===== config.mk =====
export PLATFORM = asap7
export DESIGN_NAME = sram_1r1w_param
export DESIGN_NICKNAME = d
export VERILOG_FILES = /design/src/rtl/sram_pkg.sv /design/src/rtl/sram_1r1w_array.sv /design/src/rtl/sram_1r1w_param.sv
export SDC_FILE = /design/constraint.sdc
export NUM_CORES = 1
export LEC_CHECK = 0
export ABC_AREA = 1
export BUFFER_PORTS_ARGS = -buffer_cell BUFx2_ASAP7_75t_R
export CAP_MARGIN = 25
export CORE_MARGIN = 2.5
export CORE_UTILIZATION = 62
export CORNER = BC
export CTS_BUF_LIST = BUFx8_ASAP7_75t_R
export DETAILED_ROUTE_END_ITERATION = 8
export GPL_ROUTABILITY_DRIVEN = 1
export PLACE_DENSITY = 0.81
export SETUP_SLACK_MARGIN = 10.0
export SLEW_MARGIN = 20
export SYNTH_ARGS = -nofsm -noshare
export SYNTH_HDL_FRONTEND = slang
export SYNTH_SLANG_ARGS = --single-unit

===== constraint.sdc =====
# times in ps, capacitances in fF
create_clock -name clk0 -period 370 [get_ports clk0]
set_clock_uncertainty 5 [all_clocks]
set_input_delay 37 -clock clk0 [delete_from_list [all_inputs] [get_ports clk0]]
set_output_delay 37 -clock clk0 [all_outputs]
set_load 0.5 [all_outputs]

===== src/rtl/sram_pkg.sv =====
// Shared types and helpers for the parametrised 1R1W SRAM model.
package sram_pkg;

  typedef enum logic {
    CLEAR = 1'b0,
    READY = 1'b1
  } sram_state_e;

  // Helpers work on a fixed maximum width; callers size-cast in and out.
  localparam int MAX_DATA_W = 256;
  localparam int MAX_LANES  = 256;

  function automatic int num_wmask(input int width, input int gran);
    return (width + gran - 1) / gran;
  endfunction

  function automatic logic [MAX_DATA_W-1:0] lane_merge(
    input logic [MAX_DATA_W-1:0] old_word,
    input logic [MAX_DATA_W-1:0] new_word,
    input logic [MAX_LANES-1:0]  mask,
    input int                    gran
  );
    logic [MAX_DATA_W-1:0] res;
    res = old_word;
    for (int b = 0; b < MAX_DATA_W; b++) begin
      if (mask[b / gran]) res[b] = new_word[b];
    end
    return res;
  endfunction

endpackage


===== src/rtl/sram_1r1w_array.sv =====
// Raw storage: one lane-masked synchronous write port, one asynchronous read port.
module sram_1r1w_array import sram_pkg::*; #(
  parameter int DATA_WIDTH = 23,
  parameter int ADDR_WIDTH = 5,
  parameter int RAM_DEPTH  = 32,
  parameter int WMASK_GRAN = 8,
  localparam int NUM_WMASK = num_wmask(DATA_WIDTH, WMASK_GRAN)
) (
  input  logic                  clk,
  input  logic                  we,
  input  logic [ADDR_WIDTH-1:0] waddr,
  input  logic [DATA_WIDTH-1:0] wdata,
  input  logic [NUM_WMASK-1:0]  wmask,
  input  logic [ADDR_WIDTH-1:0] raddr,
  output logic [DATA_WIDTH-1:0] rdata
);

  logic [DATA_WIDTH-1:0] mem_q [RAM_DEPTH];
  logic [DATA_WIDTH-1:0] wr_word_d;

  always_comb begin
    wr_word_d = DATA_WIDTH'(lane_merge(MAX_DATA_W'(mem_q[waddr]), MAX_DATA_W'(wdata),
                                       MAX_LANES'(wmask), WMASK_GRAN));
  end

  always_ff @(posedge clk) begin
    if (we) mem_q[waddr] <= wr_word_d;
  end

  assign rdata = mem_q[raddr];

endmodule


===== src/rtl/sram_1r1w_param.sv =====
// Parametrised 1R1W SRAM: power-on clear sequencer, collision bypass, 1- or 2-cycle read pipeline.
//   state | meaning
//   CLEAR | zeroing mem[clr_cnt] each cycle, ports ignored
//   READY | clear finished, read/write ports accepted
module sram_1r1w_param import sram_pkg::*; #(
  parameter int DATA_WIDTH = 23,
  parameter int ADDR_WIDTH = 5,
  parameter int RAM_DEPTH  = 1 << ADDR_WIDTH,
  parameter int WMASK_GRAN = 8,
  parameter int READ_LAT   = 1,
  parameter int BYPASS     = 1,
  localparam int NUM_WMASK = num_wmask(DATA_WIDTH, WMASK_GRAN)
) (
  input  logic                  clk0,
  input  logic                  rst0,
  input  logic                  csb0,
  input  logic [ADDR_WIDTH-1:0] addr0,
  input  logic [DATA_WIDTH-1:0] din0,
  input  logic [NUM_WMASK-1:0]  wmask0,
  input  logic                  csb1,
  input  logic [ADDR_WIDTH-1:0] addr1,
  output logic [DATA_WIDTH-1:0] dout1,
  output logic                  dout1_vld,
  output logic                  init_done
);

  if (READ_LAT != 1 && READ_LAT != 2) begin : g_bad_lat
    $error("sram_1r1w_param: READ_LAT must be 1 or 2");
  end
  if (RAM_DEPTH < 1 || RAM_DEPTH > (1 << ADDR_WIDTH)) begin : g_bad_depth
    $error("sram_1r1w_param: RAM_DEPTH must be in 1..2**ADDR_WIDTH");
  end

  localparam logic [ADDR_WIDTH:0]   DEPTH_W   = (ADDR_WIDTH+1)'(RAM_DEPTH);
  localparam logic [ADDR_WIDTH-1:0] LAST_ADDR = ADDR_WIDTH'(RAM_DEPTH - 1);

  sram_state_e           state_q, state_d;
  logic [ADDR_WIDTH-1:0] clr_cnt_q, clr_cnt_d;
  logic                  arr_we;
  logic [ADDR_WIDTH-1:0] arr_waddr;
  logic [DATA_WIDTH-1:0] arr_wdata, arr_rdata;
  logic [NUM_WMASK-1:0]  arr_wmask;
  logic                  wr_fire, rd_acc;
  logic [DATA_WIDTH-1:0] rd_word;
  logic [DATA_WIDTH-1:0] s1_data_q, s1_data_d;
  logic                  s1_vld_q, s1_vld_d;

  sram_1r1w_array #(
    .DATA_WIDTH (DATA_WIDTH),
    .ADDR_WIDTH (ADDR_WIDTH),
    .RAM_DEPTH  (RAM_DEPTH),
    .WMASK_GRAN (WMASK_GRAN)
  ) u_array (
    .clk   (clk0),
    .we    (arr_we),
    .waddr (arr_waddr),
    .wdata (arr_wdata),
    .wmask (arr_wmask),
    .raddr (addr1),
    .rdata (arr_rdata)
  );

  always_comb begin
    state_d   = state_q;
    clr_cnt_d = clr_cnt_q;
    wr_fire   = (state_q == READY) && !csb0 && ({1'b0, addr0} < DEPTH_W);
    rd_acc    = (state_q == READY) && !csb1;
    arr_we    = wr_fire;
    arr_waddr = addr0;
    arr_wdata = din0;
    arr_wmask = wmask0;
    if (state_q == CLEAR) begin
      arr_we    = 1'b1;
      arr_waddr = clr_cnt_q;
      arr_wdata = '0;
      arr_wmask = '1;
      clr_cnt_d = clr_cnt_q + ADDR_WIDTH'(1);
      if (clr_cnt_q == LAST_ADDR) state_d = READY;
    end
    if (rst0) arr_we = 1'b0;

    rd_word = ({1'b0, addr1} < DEPTH_W) ? arr_rdata : '0;
    // Same-cycle write to the read address: forward the merged word when bypassing.
    if (BYPASS != 0 && wr_fire && addr0 == addr1) begin
      rd_word = DATA_WIDTH'(lane_merge(MAX_DATA_W'(rd_word), MAX_DATA_W'(din0),
                                       MAX_LANES'(wmask0), WMASK_GRAN));
    end
    s1_data_d = rd_acc ? rd_word : s1_data_q;
    s1_vld_d  = rd_acc;
  end

  always_ff @(posedge clk0) begin
    if (rst0) begin
      state_q   <= CLEAR;
      clr_cnt_q <= '0;
      s1_data_q <= '0;
      s1_vld_q  <= 1'b0;
    end else begin
      state_q   <= state_d;
      clr_cnt_q <= clr_cnt_d;
      s1_data_q <= s1_data_d;
      s1_vld_q  <= s1_vld_d;
    end
  end

  if (READ_LAT == 2) begin : g_lat2
    logic [DATA_WIDTH-1:0] s2_data_q, s2_data_d;
    logic                  s2_vld_q, s2_vld_d;

    always_comb begin
      s2_data_d = s1_vld_q ? s1_data_q : s2_data_q;
      s2_vld_d  = s1_vld_q;
    end

    always_ff @(posedge clk0) begin
      if (rst0) begin
        s2_data_q <= '0;
        s2_vld_q  <= 1'b0;
      end else begin
        s2_data_q <= s2_data_d;
        s2_vld_q  <= s2_vld_d;
      end
    end

    assign dout1     = s2_data_q;
    assign dout1_vld = s2_vld_q;
  end else begin : g_lat1
    assign dout1     = s1_data_q;
    assign dout1_vld = s1_vld_q;
  end

  assign init_done = (state_q == READY);

endmodule


==> results.json, run 1 <==
{
  "outcome": "finished clean",
  "hold_viol": 0,
  "synthDistinctLibCells": 26,
  "die_w_um": 35.4,
  "synth_seq_cells": 766,
  "post_cts_resized": 0,
  "die_h_um": 35.4,
  "nets": 4505,
  "power_mw": 6.79,
  "ir_drop_mv": 4.99,
  "place_hpwl_mm": 8.55,
  "avgRoutedWirePerCell_um": 2.69,
  "hold_end": "dout1_vld$_SDFF_PP0_",
  "start_kind": "register",
  "firstDrtPassIters": 7,
  "drc": 0,
  "hold_class": "in2reg",
  "synth-warning-count": 1,
  "cts_made_buffers": 87,
  "setup_tns_ps": 0,
  "cts_max_level": 3,
  "syn_area_um2": 572,
  "dp_cells": 4583,
  "cell_internal_pwr_mw": 5.06,
  "post-route-period-util_pct": 90.8,
  "rsz0062_at_grt": "false",
  "place.gp.congestion": 0.571,
  "areaGrowthSynthToFinish_pct": 4.29,
  "ant_nets": 0,
  "path_max_fanout": 61,
  "vias": 39800,
  "drt_iter0_drc": 902,
  "swShare_pct": 25.6,
  "synth_common_cells": "908 x AO21x1, 766 x DFFHQNx1, 692 x OAI21x1",
  "n_antenna_cell": 0,
  "syn_nets": 4529,
  "r2r_cells": 9,
  "postSynth.asyncResetShare_pct": 0,
  "synth.most_common_cell": "AO21x1",
  "clock_power_share_pct": 37.3,
  "r2r-start": "init_done$_SDFF_PP0_",
  "crit_arrival_ps": 399,
  "required_ps": 433,
  "clk_path_buf_depth": 3,
  "core_area_um2": 908,
  "yosysSeqAreaShare_pct": 39.0,
  "seq_power_share_pct": 49.9,
  "path_clk_slew_ps": 12,
  "postSynthAreaPerCell_um2": 0.127,
  "fmax_mhz": 2980,
  "clk_latency_ps": 73,
  "grt_pass1_vias": 35300,
  "grt_pass1_wl_mm": 19.6,
  "power_frac_comb_pct": 12.8,
  "setup_violations": 0,
  "synth-main-ff-cell": "DFFHQNx1",
  "powerDensity_nw_per_um2": 11400,
  "synth_area_leaders": "DFFHQNx1 39%, OAI21x1 14%, AO21x1 14%",
  "worst_pin_slew_ps": 175,
  "maxCapViolations": 0,
  "cts_tree": "built",
  "globalRouteTotalUtil_pct": 12.0,
  "die_area_um2": 1250,
  "synth_top_area_share_pct": 39.0,
  "hold_depth": 5,
  "synth_top_area_cell": "DFFHQNx1",
  "portBuffers": 64,
  "overflow": 0,
  "wl_mm": 12.9,
  "rows": 111,
  "worstSetupPathType": "reg2reg",
  "netSwitchingPower_mw": 1.74,
  "instances_no_fill": 4810,
  "ios": 65,
  "cts_sinks": 766,
  "maxSlewViolCount": 0,
  "fin_crit_ps": 336,
  "viasPerCell": 8.26,
  "initial_core_util_pct": 63.0,
  "netlist_instances": 4489,
  "power_leakage_nw": 369,
  "crit_path_end_kind": "register",
  "timing.rr.end": "u_array.mem_q[14][16]$_DFFE_PP_",
  "grt_max_degree": 78,
  "drive_gt1_share_pct": 14.2,
  "cts_setup_buffers": 0,
  "slew_headroom_pct": 45.3,
  "hp-start": "csb1",
  "r2r_slack_ps": 34,
  "root_buffer": "BUFx8"
}
through the flow:
stage               hold slack, ps  utilization (%)  worst slack [ps]  cell area [µm²]
floorplan                     32.4                -               123              572
global placement              34.2             62.8              49.6              570
detailed placement            34.7             62.8              46.3              570
CTS                           4.32             65.7              49.1              597
global route                  4.74             65.7              30.0              597
finish                        8.28             65.7              34.0              597
metal layers:
| layer | GRT usage (%) | vias up | wire length [µm] |
|---|---|---|---|
| M7 | 0 | - | 0 |
| M6 | 0 | 0 | 0 |
| M5 | 1.47 | 0 | 189 |
| M4 | 3.27 | 207 | 1820 |
| M3 | 24.8 | 2707 | 6400 |
| M2 | 28.6 | 21900 | 4530 |
| M1 | - | 15000 | - |
final cells by class:
type	count	area, µm²
Timing Repair Buffer	271	24.8
Clock buffer	112	19.6
Inverter	313	13.9
Clock inverter	44	2.08
Fill cell	4642	311
Tap cell	278	8.11
Sequential cell	766	223
Multi-Input combinational cell	3026	305
worst max-delay path: stages (launching register included):
cell      delay, ps
DFFHQNx1         40
BUFx3            29
INVx4            10
BUFx3            37
AOI21x1          19
OA21x2           25
BUFx6f           30
NAND2x1          65
NOR2x1           15
AO21x1           18
registers in the layout (all words and copies together) (netlist names):
name           count
dout1_vld          1
init_done          1
u_array.mem_q    736
clr_cnt_q          5
dout1             23
worst max-delay path by stage:
stage / startpoint / end / slack [ps] / cells after the start
floorplan: init_done$_SDFF_PP0_ / u_array.mem_q[14][10]$_DFFE_PP_ / 123 / 10
global placement: init_done$_SDFF_PP0_ / u_array.mem_q[20][4]$_DFFE_PP_ / 50 / 9
detailed placement: init_done$_SDFF_PP0_ / u_array.mem_q[24][18]$_DFFE_PP_ / 46 / 9
CTS: init_done$_SDFF_PP0_ / u_array.mem_q[24][18]$_DFFE_PP_ / 49 / 9
global route: init_done$_SDFF_PP0_ / u_array.mem_q[24][18]$_DFFE_PP_ / 30 / 9
finish: init_done$_SDFF_PP0_ / u_array.mem_q[14][16]$_DFFE_PP_ / 34 / 9
cells by family after synthesis:
family                    share of synthesized area [%]
DFF                                                39.0
buffers and inverters                              7.67
and+or+nand+nor                                    14.2
xor gates and xnor gates                         0.0561
AOI/OAI and AO/OA                                  39.0
cell usage in the layout (no fill, tap or decap), drive strengths merged:
cell / instances
AND2: 16
AND3: 4
AO21: 909
AOI21: 318
AOI211: 50
BUF: 383
DFFHQN: 766
INV: 357
NAND2: 378
NAND3: 1
NOR2: 489
OA21: 164
OA211: 2
OAI21: 692
OAI22: 1
XOR2: 2
power groups by stage:
stage	Combinational [mW]	Sequential, mW	Clock, mW
final	0.870	3.39	2.53
after detailed placement	0.847	3.49	0
after global placement	0.841	3.49	0
after floorplan	0.744	3.48	0
after global routing	0.902	3.40	2.62
after CTS	0.860	3.39	2.52
what timing repair did:
item | in CTS | in global routing
endpoints found under the setup margin | 0 | 0
hold buffers | 71 | 0
hold endpoints to repair | 28 | 0
No activity file was read; power rests on OpenSTA's default activity.
==> run 2: changes to the inputs <==
--- a/config.mk
+++ b/config.mk
@@ -8,13 +8,15 @@
 export ABC_AREA = 1
 export BUFFER_PORTS_ARGS = -buffer_cell BUFx2_ASAP7_75t_R
 export CAP_MARGIN = 25
+export CELL_PAD_IN_SITES_DETAIL_PLACEMENT = 0
+export CELL_PAD_IN_SITES_GLOBAL_PLACEMENT = 1
 export CORE_MARGIN = 2.5
-export CORE_UTILIZATION = 62
+export CORE_UTILIZATION = 56
 export CORNER = BC
 export CTS_BUF_LIST = BUFx8_ASAP7_75t_R
 export DETAILED_ROUTE_END_ITERATION = 8
 export GPL_ROUTABILITY_DRIVEN = 1
-export PLACE_DENSITY = 0.81
+export PLACE_DENSITY_LB_ADDON = 0.1
 export SETUP_SLACK_MARGIN = 10.0
 export SLEW_MARGIN = 20
 export SYNTH_ARGS = -nofsm -noshare
==> run 2 against run 1 <==
Effect of this change: die area rose by 9.2%; critical path type unchanged; critical endpoint is now u_array.mem_q[28][0]$_DFFE_PP_; register-to-register slack about the same; sequential power about the same; maximum frequency increased by 0.19%; sequential cell count is the same; via count increased by 0.20%.
==> results.json, run 2 (same netlist as run 1, synthesis figures left out) <==
{
  "outcome": "finished clean",
  "ios": 65,
  "fin_util_pct": 59.3,
  "firstDrtPassIters": 4,
  "path_clk_slew_ps": 11,
  "powerDensity_nw_per_um2": 11400,
  "fmax_mhz": 2980,
  "grt_max_degree": 63,
  "r2r_cells": 10,
  "die_area_um2": 1370,
  "drc": 0,
  "setup_tns_ps": 0,
  "worstSetupPathType": "reg2reg",
  "post-route-period-util_pct": 90.6,
  "root_buffer": "BUFx8",
  "timing.rr.end": "u_array.mem_q[28][0]$_DFFE_PP_",
  "nets": 4516,
  "dp_cells": 4606,
  "cts_tree": "built",
  "instances_no_fill": 4829,
  "cts_setup_buffers": 0,
  "cts_sinks": 766,
  "hp-start": "din0[6]",
  "required_ps": 433,
  "ir_drop_mv": 4.21,
  "layout_commonest_cell": "AO21x1",
  "rows": 117,
  "r2r-start": "init_done$_SDFF_PP0_",
  "crit_path_end_kind": "register",
  "nFillCells": 5618,
  "setup_violations": 0,
  "hold_class": "in2reg",
  "place_hpwl_mm": 9.02,
  "viasPerCell": 8.25,
  "n_antenna_cell": 0,
  "hold_viol": 0,
  "cts_max_level": 3,
  "multi_input_comb_area_um2": 305,
  "globalRouteTotalUtil_pct": 11.9,
  "initial_core_util_pct": 56.8,
  "worst_pin_slew_ps": 175,
  "grt_pass1_vias": 34100,
  "maxCapViolations": 0,
  "drive_gt1_share_pct": 14.4,
  "drt_iter0_drc": 901,
  "areaGrowthSynthToFinish_pct": 4.47,
  "path_max_fanout": 18,
  "layout_common_cells": "908 x AO21x1, 766 x DFFHQNx1, 692 x OAI21x1, 469 x NOR2x1, 339 x INVx1",
  "clk_path_buf_depth": 3,
  "setup_slack_ps": 34.6,
  "dp_slack_ps": 34.3,
  "wl_mm": 13.8,
  "maxSlewViolCount": 0,
  "place.gp.congestion": 0.591,
  "crit_arrival_ps": 398,
  "top_register": "u_array.mem_q",
  "slew_headroom_pct": 45.2,
  "avgRoutedWirePerCell_um": 2.87,
  "hold_depth": 6,
  "fin_area_um2": 598,
  "r2r_slack_ps": 35,
  "seq_area_um2": 223,
  "clk_latency_ps": 74,
  "largest_register_ffs": 736,
  "overflow": 0,
  "hold_end": "dout1[6]$_SDFFE_PP0P_",
  "ant_nets": 0,
  "cts_made_buffers": 90,
  "die_w_um": 37.0,
  "start_kind": "register",
  "portBuffers": 64,
  "power_leakage_nw": 370,
  "vias": 39800,
  "die_h_um": 37.0,
  "rsz0062_at_grt": "false",
  "dpl_cell_area_um2": 571,
  "grt_pass1_wl_mm": 20.4,
  "fin_crit_ps": 335,
  "core_area_um2": 1010
}
-- run 2: cell types whose count changed in the layout (fill, tap and decap cells not counted), sizes merged --
cell,previous run,this run
INV,357,352
BUF,383,392
-- run 2: worst max path at each step --
stage / startpoint / end / slack (ps) / cells after the start
6_report: init_done$_SDFF_PP0_ / u_array.mem_q[28][0]$_DFFE_PP_ / 35 / 10
4_1_cts: init_done$_SDFF_PP0_ / u_array.mem_q[28][0]$_DFFE_PP_ / 38 / 10
2_1_floorplan: init_done$_SDFF_PP0_ / u_array.mem_q[14][10]$_DFFE_PP_ / 123 / 10
3_3_place_gp: init_done$_SDFF_PP0_ / u_array.mem_q[28][0]$_DFFE_PP_ / 36 / 10
3_5_place_dp: init_done$_SDFF_PP0_ / u_array.mem_q[28][0]$_DFFE_PP_ / 34 / 10
5_1_grt: init_done$_SDFF_PP0_ / u_array.mem_q[28][6]$_DFFE_PP_ / 25 / 10
-- run 2: layout make-up --
class                      count  share of cell area, %
sequential                   766                   37.4
inverter                     313                   2.32
tap                          293                   1.43
clock buffer                 113                   3.31
timing repair buffer         279                   4.26
multi-input combinational   3026                   51.0
clock inverter                39                  0.305
-- run 2: timing repair --
item | 4_1_cts | 5_1_grt
hold buffers | 71 | 0
endpoints found under the hold margin | 46 | 0
resized for setup | 0 | 0
-- run 2: critical path: stages, from the launching register on --
cell and delay [ps]:
DFFHQNx1 36, BUFx3 29, INVx4 12, NOR2x1 11
AO21x2 22, INVx3 11, NAND2x2 26, NOR2x1 60
NAND2x1 74, NOR2x1 15, AO21x1 19
-- run 2: metal layers --
metal | GRT usage, % | vias up | routed length [µm]
M3 | 23.5 | 2165 | 6600
M5 | 1.98 | 0 | 338
M1 | - | 15000 | -
M7 | 0 | - | 0
M4 | 2.50 | 247 | 1360
M2 | 29.7 | 22400 | 5550
M6 | 0 | 0 | 0
-- run 2: power by group --
part / internal [mW] / switching (mW) / leakage, nW
sequential: 3.32 / 0.0703 / 111
combinational: 0.348 / 0.526 / 241
clock: 1.40 / 1.14 / 18.0
total: 5.06 / 1.74 / 370
-- run 2: metrics by stage --
step,hold WS [ps],power [mW]
global route,3.19,6.95
finish,9.08,6.80
CTS,1.05,6.81
detailed placement,34.3,4.35
floorplan,32.4,4.23
global placement,35.3,4.34
==> run 3: changes to the inputs <==
==> constraint.sdc (replaced) <==
# times in ps, capacitances in fF
create_clock -name clk0 -period 406 [get_ports clk0]
set_clock_uncertainty 5 [all_clocks]
set_input_delay 40.6 -clock clk0 [delete_from_list [all_inputs] [get_ports clk0]]
set_output_delay 40.6 -clock clk0 [all_outputs]
set_load 0.5 [all_outputs]
==> run 3 against run 2 <==
Effect of this change: hold slack better by 0.070 ps; maximum frequency is 8.9% lower; die area did not move; total power shrank 7.5%; cell area hardly changed; via count down 0.70%; first-iteration DRC count fell by 13%; clock-buffer cell count rose by 6; register-to-register slack better by 3 ps; largest power group unchanged.
==> results.json, run 3 (same netlist as run 1, synthesis figures left out) <==
{
  "wl_m3_mm": 6.73,
  "holdWs_ps": 9.15,
  "core_area_um2": 1010,
  "dp_cells": 4596,
  "post-route-period-util_pct": 90.7,
  "die_w_um": 37.0,
  "instances_no_fill": 4828,
  "die_area_um2": 1370,
  "crit_arrival_ps": 432,
  "setup_violations": 0,
  "rsz0062_at_grt": "false",
  "place_hpwl_mm": 8.97,
  "maxCapViolations": 0,
  "overflow": 0,
  "ir_drop_mv": 4.28,
  "hold_viol": 0,
  "cell_internal_pwr_mw": 4.68,
  "avgRoutedWirePerCell_um": 2.85,
  "ant_nets": 0,
  "layout_common_cells": "908 x AO21x1, 766 x DFFHQNx1, 692 x OAI21x1, 469 x NOR2x1",
  "maxSlewViolCount": 0,
  "path_clk_slew_ps": 13,
  "top_register": "u_array.mem_q",
  "setup_tns_ps": 0,
  "hold_class": "in2reg",
  "power_leakage_nw": 369,
  "die_h_um": 37.0,
  "worstSetupPathType": "reg2reg",
  "cts_sinks": 766,
  "initial_core_util_pct": 56.8,
  "netSwitchingPower_mw": 1.61,
  "crit_path_end_kind": "register",
  "fmax_mhz": 2720,
  "swShare_pct": 25.5,
  "ios": 65,
  "layout_commonest_cell": "AO21x1",
  "portBuffers": 64,
  "viasPerCell": 8.19,
  "r2r_slack_ps": 38,
  "largest_register_ffs": 736,
  "root_buffer": "BUFx8",
  "seq_power_share_pct": 49.1,
  "place.gp.congestion": 0.580,
  "cpPeakStageDelay_ps": 75,
  "powerDensity_nw_per_um2": 10500,
  "areaGrowthSynthToFinish_pct": 4.47,
  "cp_slowest_cell": "NAND2x1",
  "drive_gt1_share_pct": 14.5,
  "clk_path_buf_depth": 3,
  "drt-m2-wl_mm": 5.44,
  "nets": 4507,
  "worst_pin_slew_ps": 231,
  "firstDrtPassIters": 5,
  "cts_tree": "built",
  "drc": 0,
  "slew_headroom_pct": 27.7,
  "wl_m4_mm": 1.28,
  "path_cells": "INVx4 > BUFx3 > AOI21x1 > OA21x2 > BUFx6f > NAND2x1 > NOR2x1 > AO21x1",
  "path_max_fanout": 61,
  "grt_pass1_vias": 34700,
  "required_ps": 470,
  "n_antenna_cell": 0,
  "clk_latency_ps": 75,
  "fin_crit_ps": 368,
  "cts_made_buffers": 91,
  "start_kind": "register",
  "grt_max_degree": 88,
  "rows": 117,
  "globalRouteTotalUtil_pct": 11.9,
  "cts_max_level": 3,
  "vias": 39500,
  "drt_iter0_drc": 782,
  "power_frac_comb_pct": 12.6,
  "wl_mm": 13.8,
  "outcome": "finished clean",
  "clock_power_share_pct": 38.3,
  "grt_pass1_wl_mm": 20.4
}
run 3: timing repair:
| item | CTS | global route |
|---|---|---|
| setup buffers | 0 | 0 |
| hold buffers | 70 | 0 |
| hold endpoints to repair | 33 | 0 |
| gates resized for setup | 0 | 0 |
run 3: power by group through the flow:
stage / combinational, mW / sequential [mW] / clock, mW
after global placement: 0.775 / 3.18 / 0
after global routing: 0.827 / 3.09 / 2.51
after floorplan: 0.678 / 3.17 / 0
after CTS: 0.790 / 3.09 / 2.41
after detailed placement: 0.778 / 3.18 / 0
final: 0.796 / 3.09 / 2.41
run 3: final cells by class:
type,instances,area [µm²]
fillers,5485,410
clock buffers,119,20.8
repair buffers,269,24.2
flip-flops and latches,766,223
inverters,313,13.9
multi-input cells,3026,305
well taps,293,8.54
clock inverters,42,2.07
run 3: metal layers:
layer	part of all wire, %	vias up	GRT usage [%]
M2	39	22300	29.1
M1	-	15000	-
M4	9.3	246	2.25
M7	0	-	0
M3	49	2028	24.1
M5	2.3	0	1.89
M6	0	0	0
run 3: worst paths after layout:
kind                             start  cells past startpoint                               to
max               init_done$_SDFF_PP0_                      8  u_array.mem_q[20][21]$_DFFE_PP_
min                               rst0                      3            dout1[2]$_SDFFE_PP0P_
max reg2reg       init_done$_SDFF_PP0_                      8  u_array.mem_q[20][21]$_DFFE_PP_
min reg2reg  clr_cnt_q[1]$_SDFFE_PP0N_                      1        clr_cnt_q[1]$_SDFFE_PP0N_
run 3: critical path: cells and delay by family (launching register included):
family | cells | cell delay (ps)
AO/OA/AOI/OAI | 3 | 67
flip-flops | 1 | 70
AND/OR/NAND/NOR | 2 | 90
buffers and inverters | 3 | 89
run 3: stage by stage:
stage	cell area [µm²]	power (mW)	setup slack (ps)	utilization [%]
6_report	598	6.29	37.8	59.3
4_1_cts	598	6.29	55.1	59.3
3_5_place_dp	570	3.96	53.7	56.5
3_3_place_gp	570	3.96	58.3	56.5
5_1_grt	598	6.43	40.6	59.3
2_1_floorplan	572	3.85	159	-
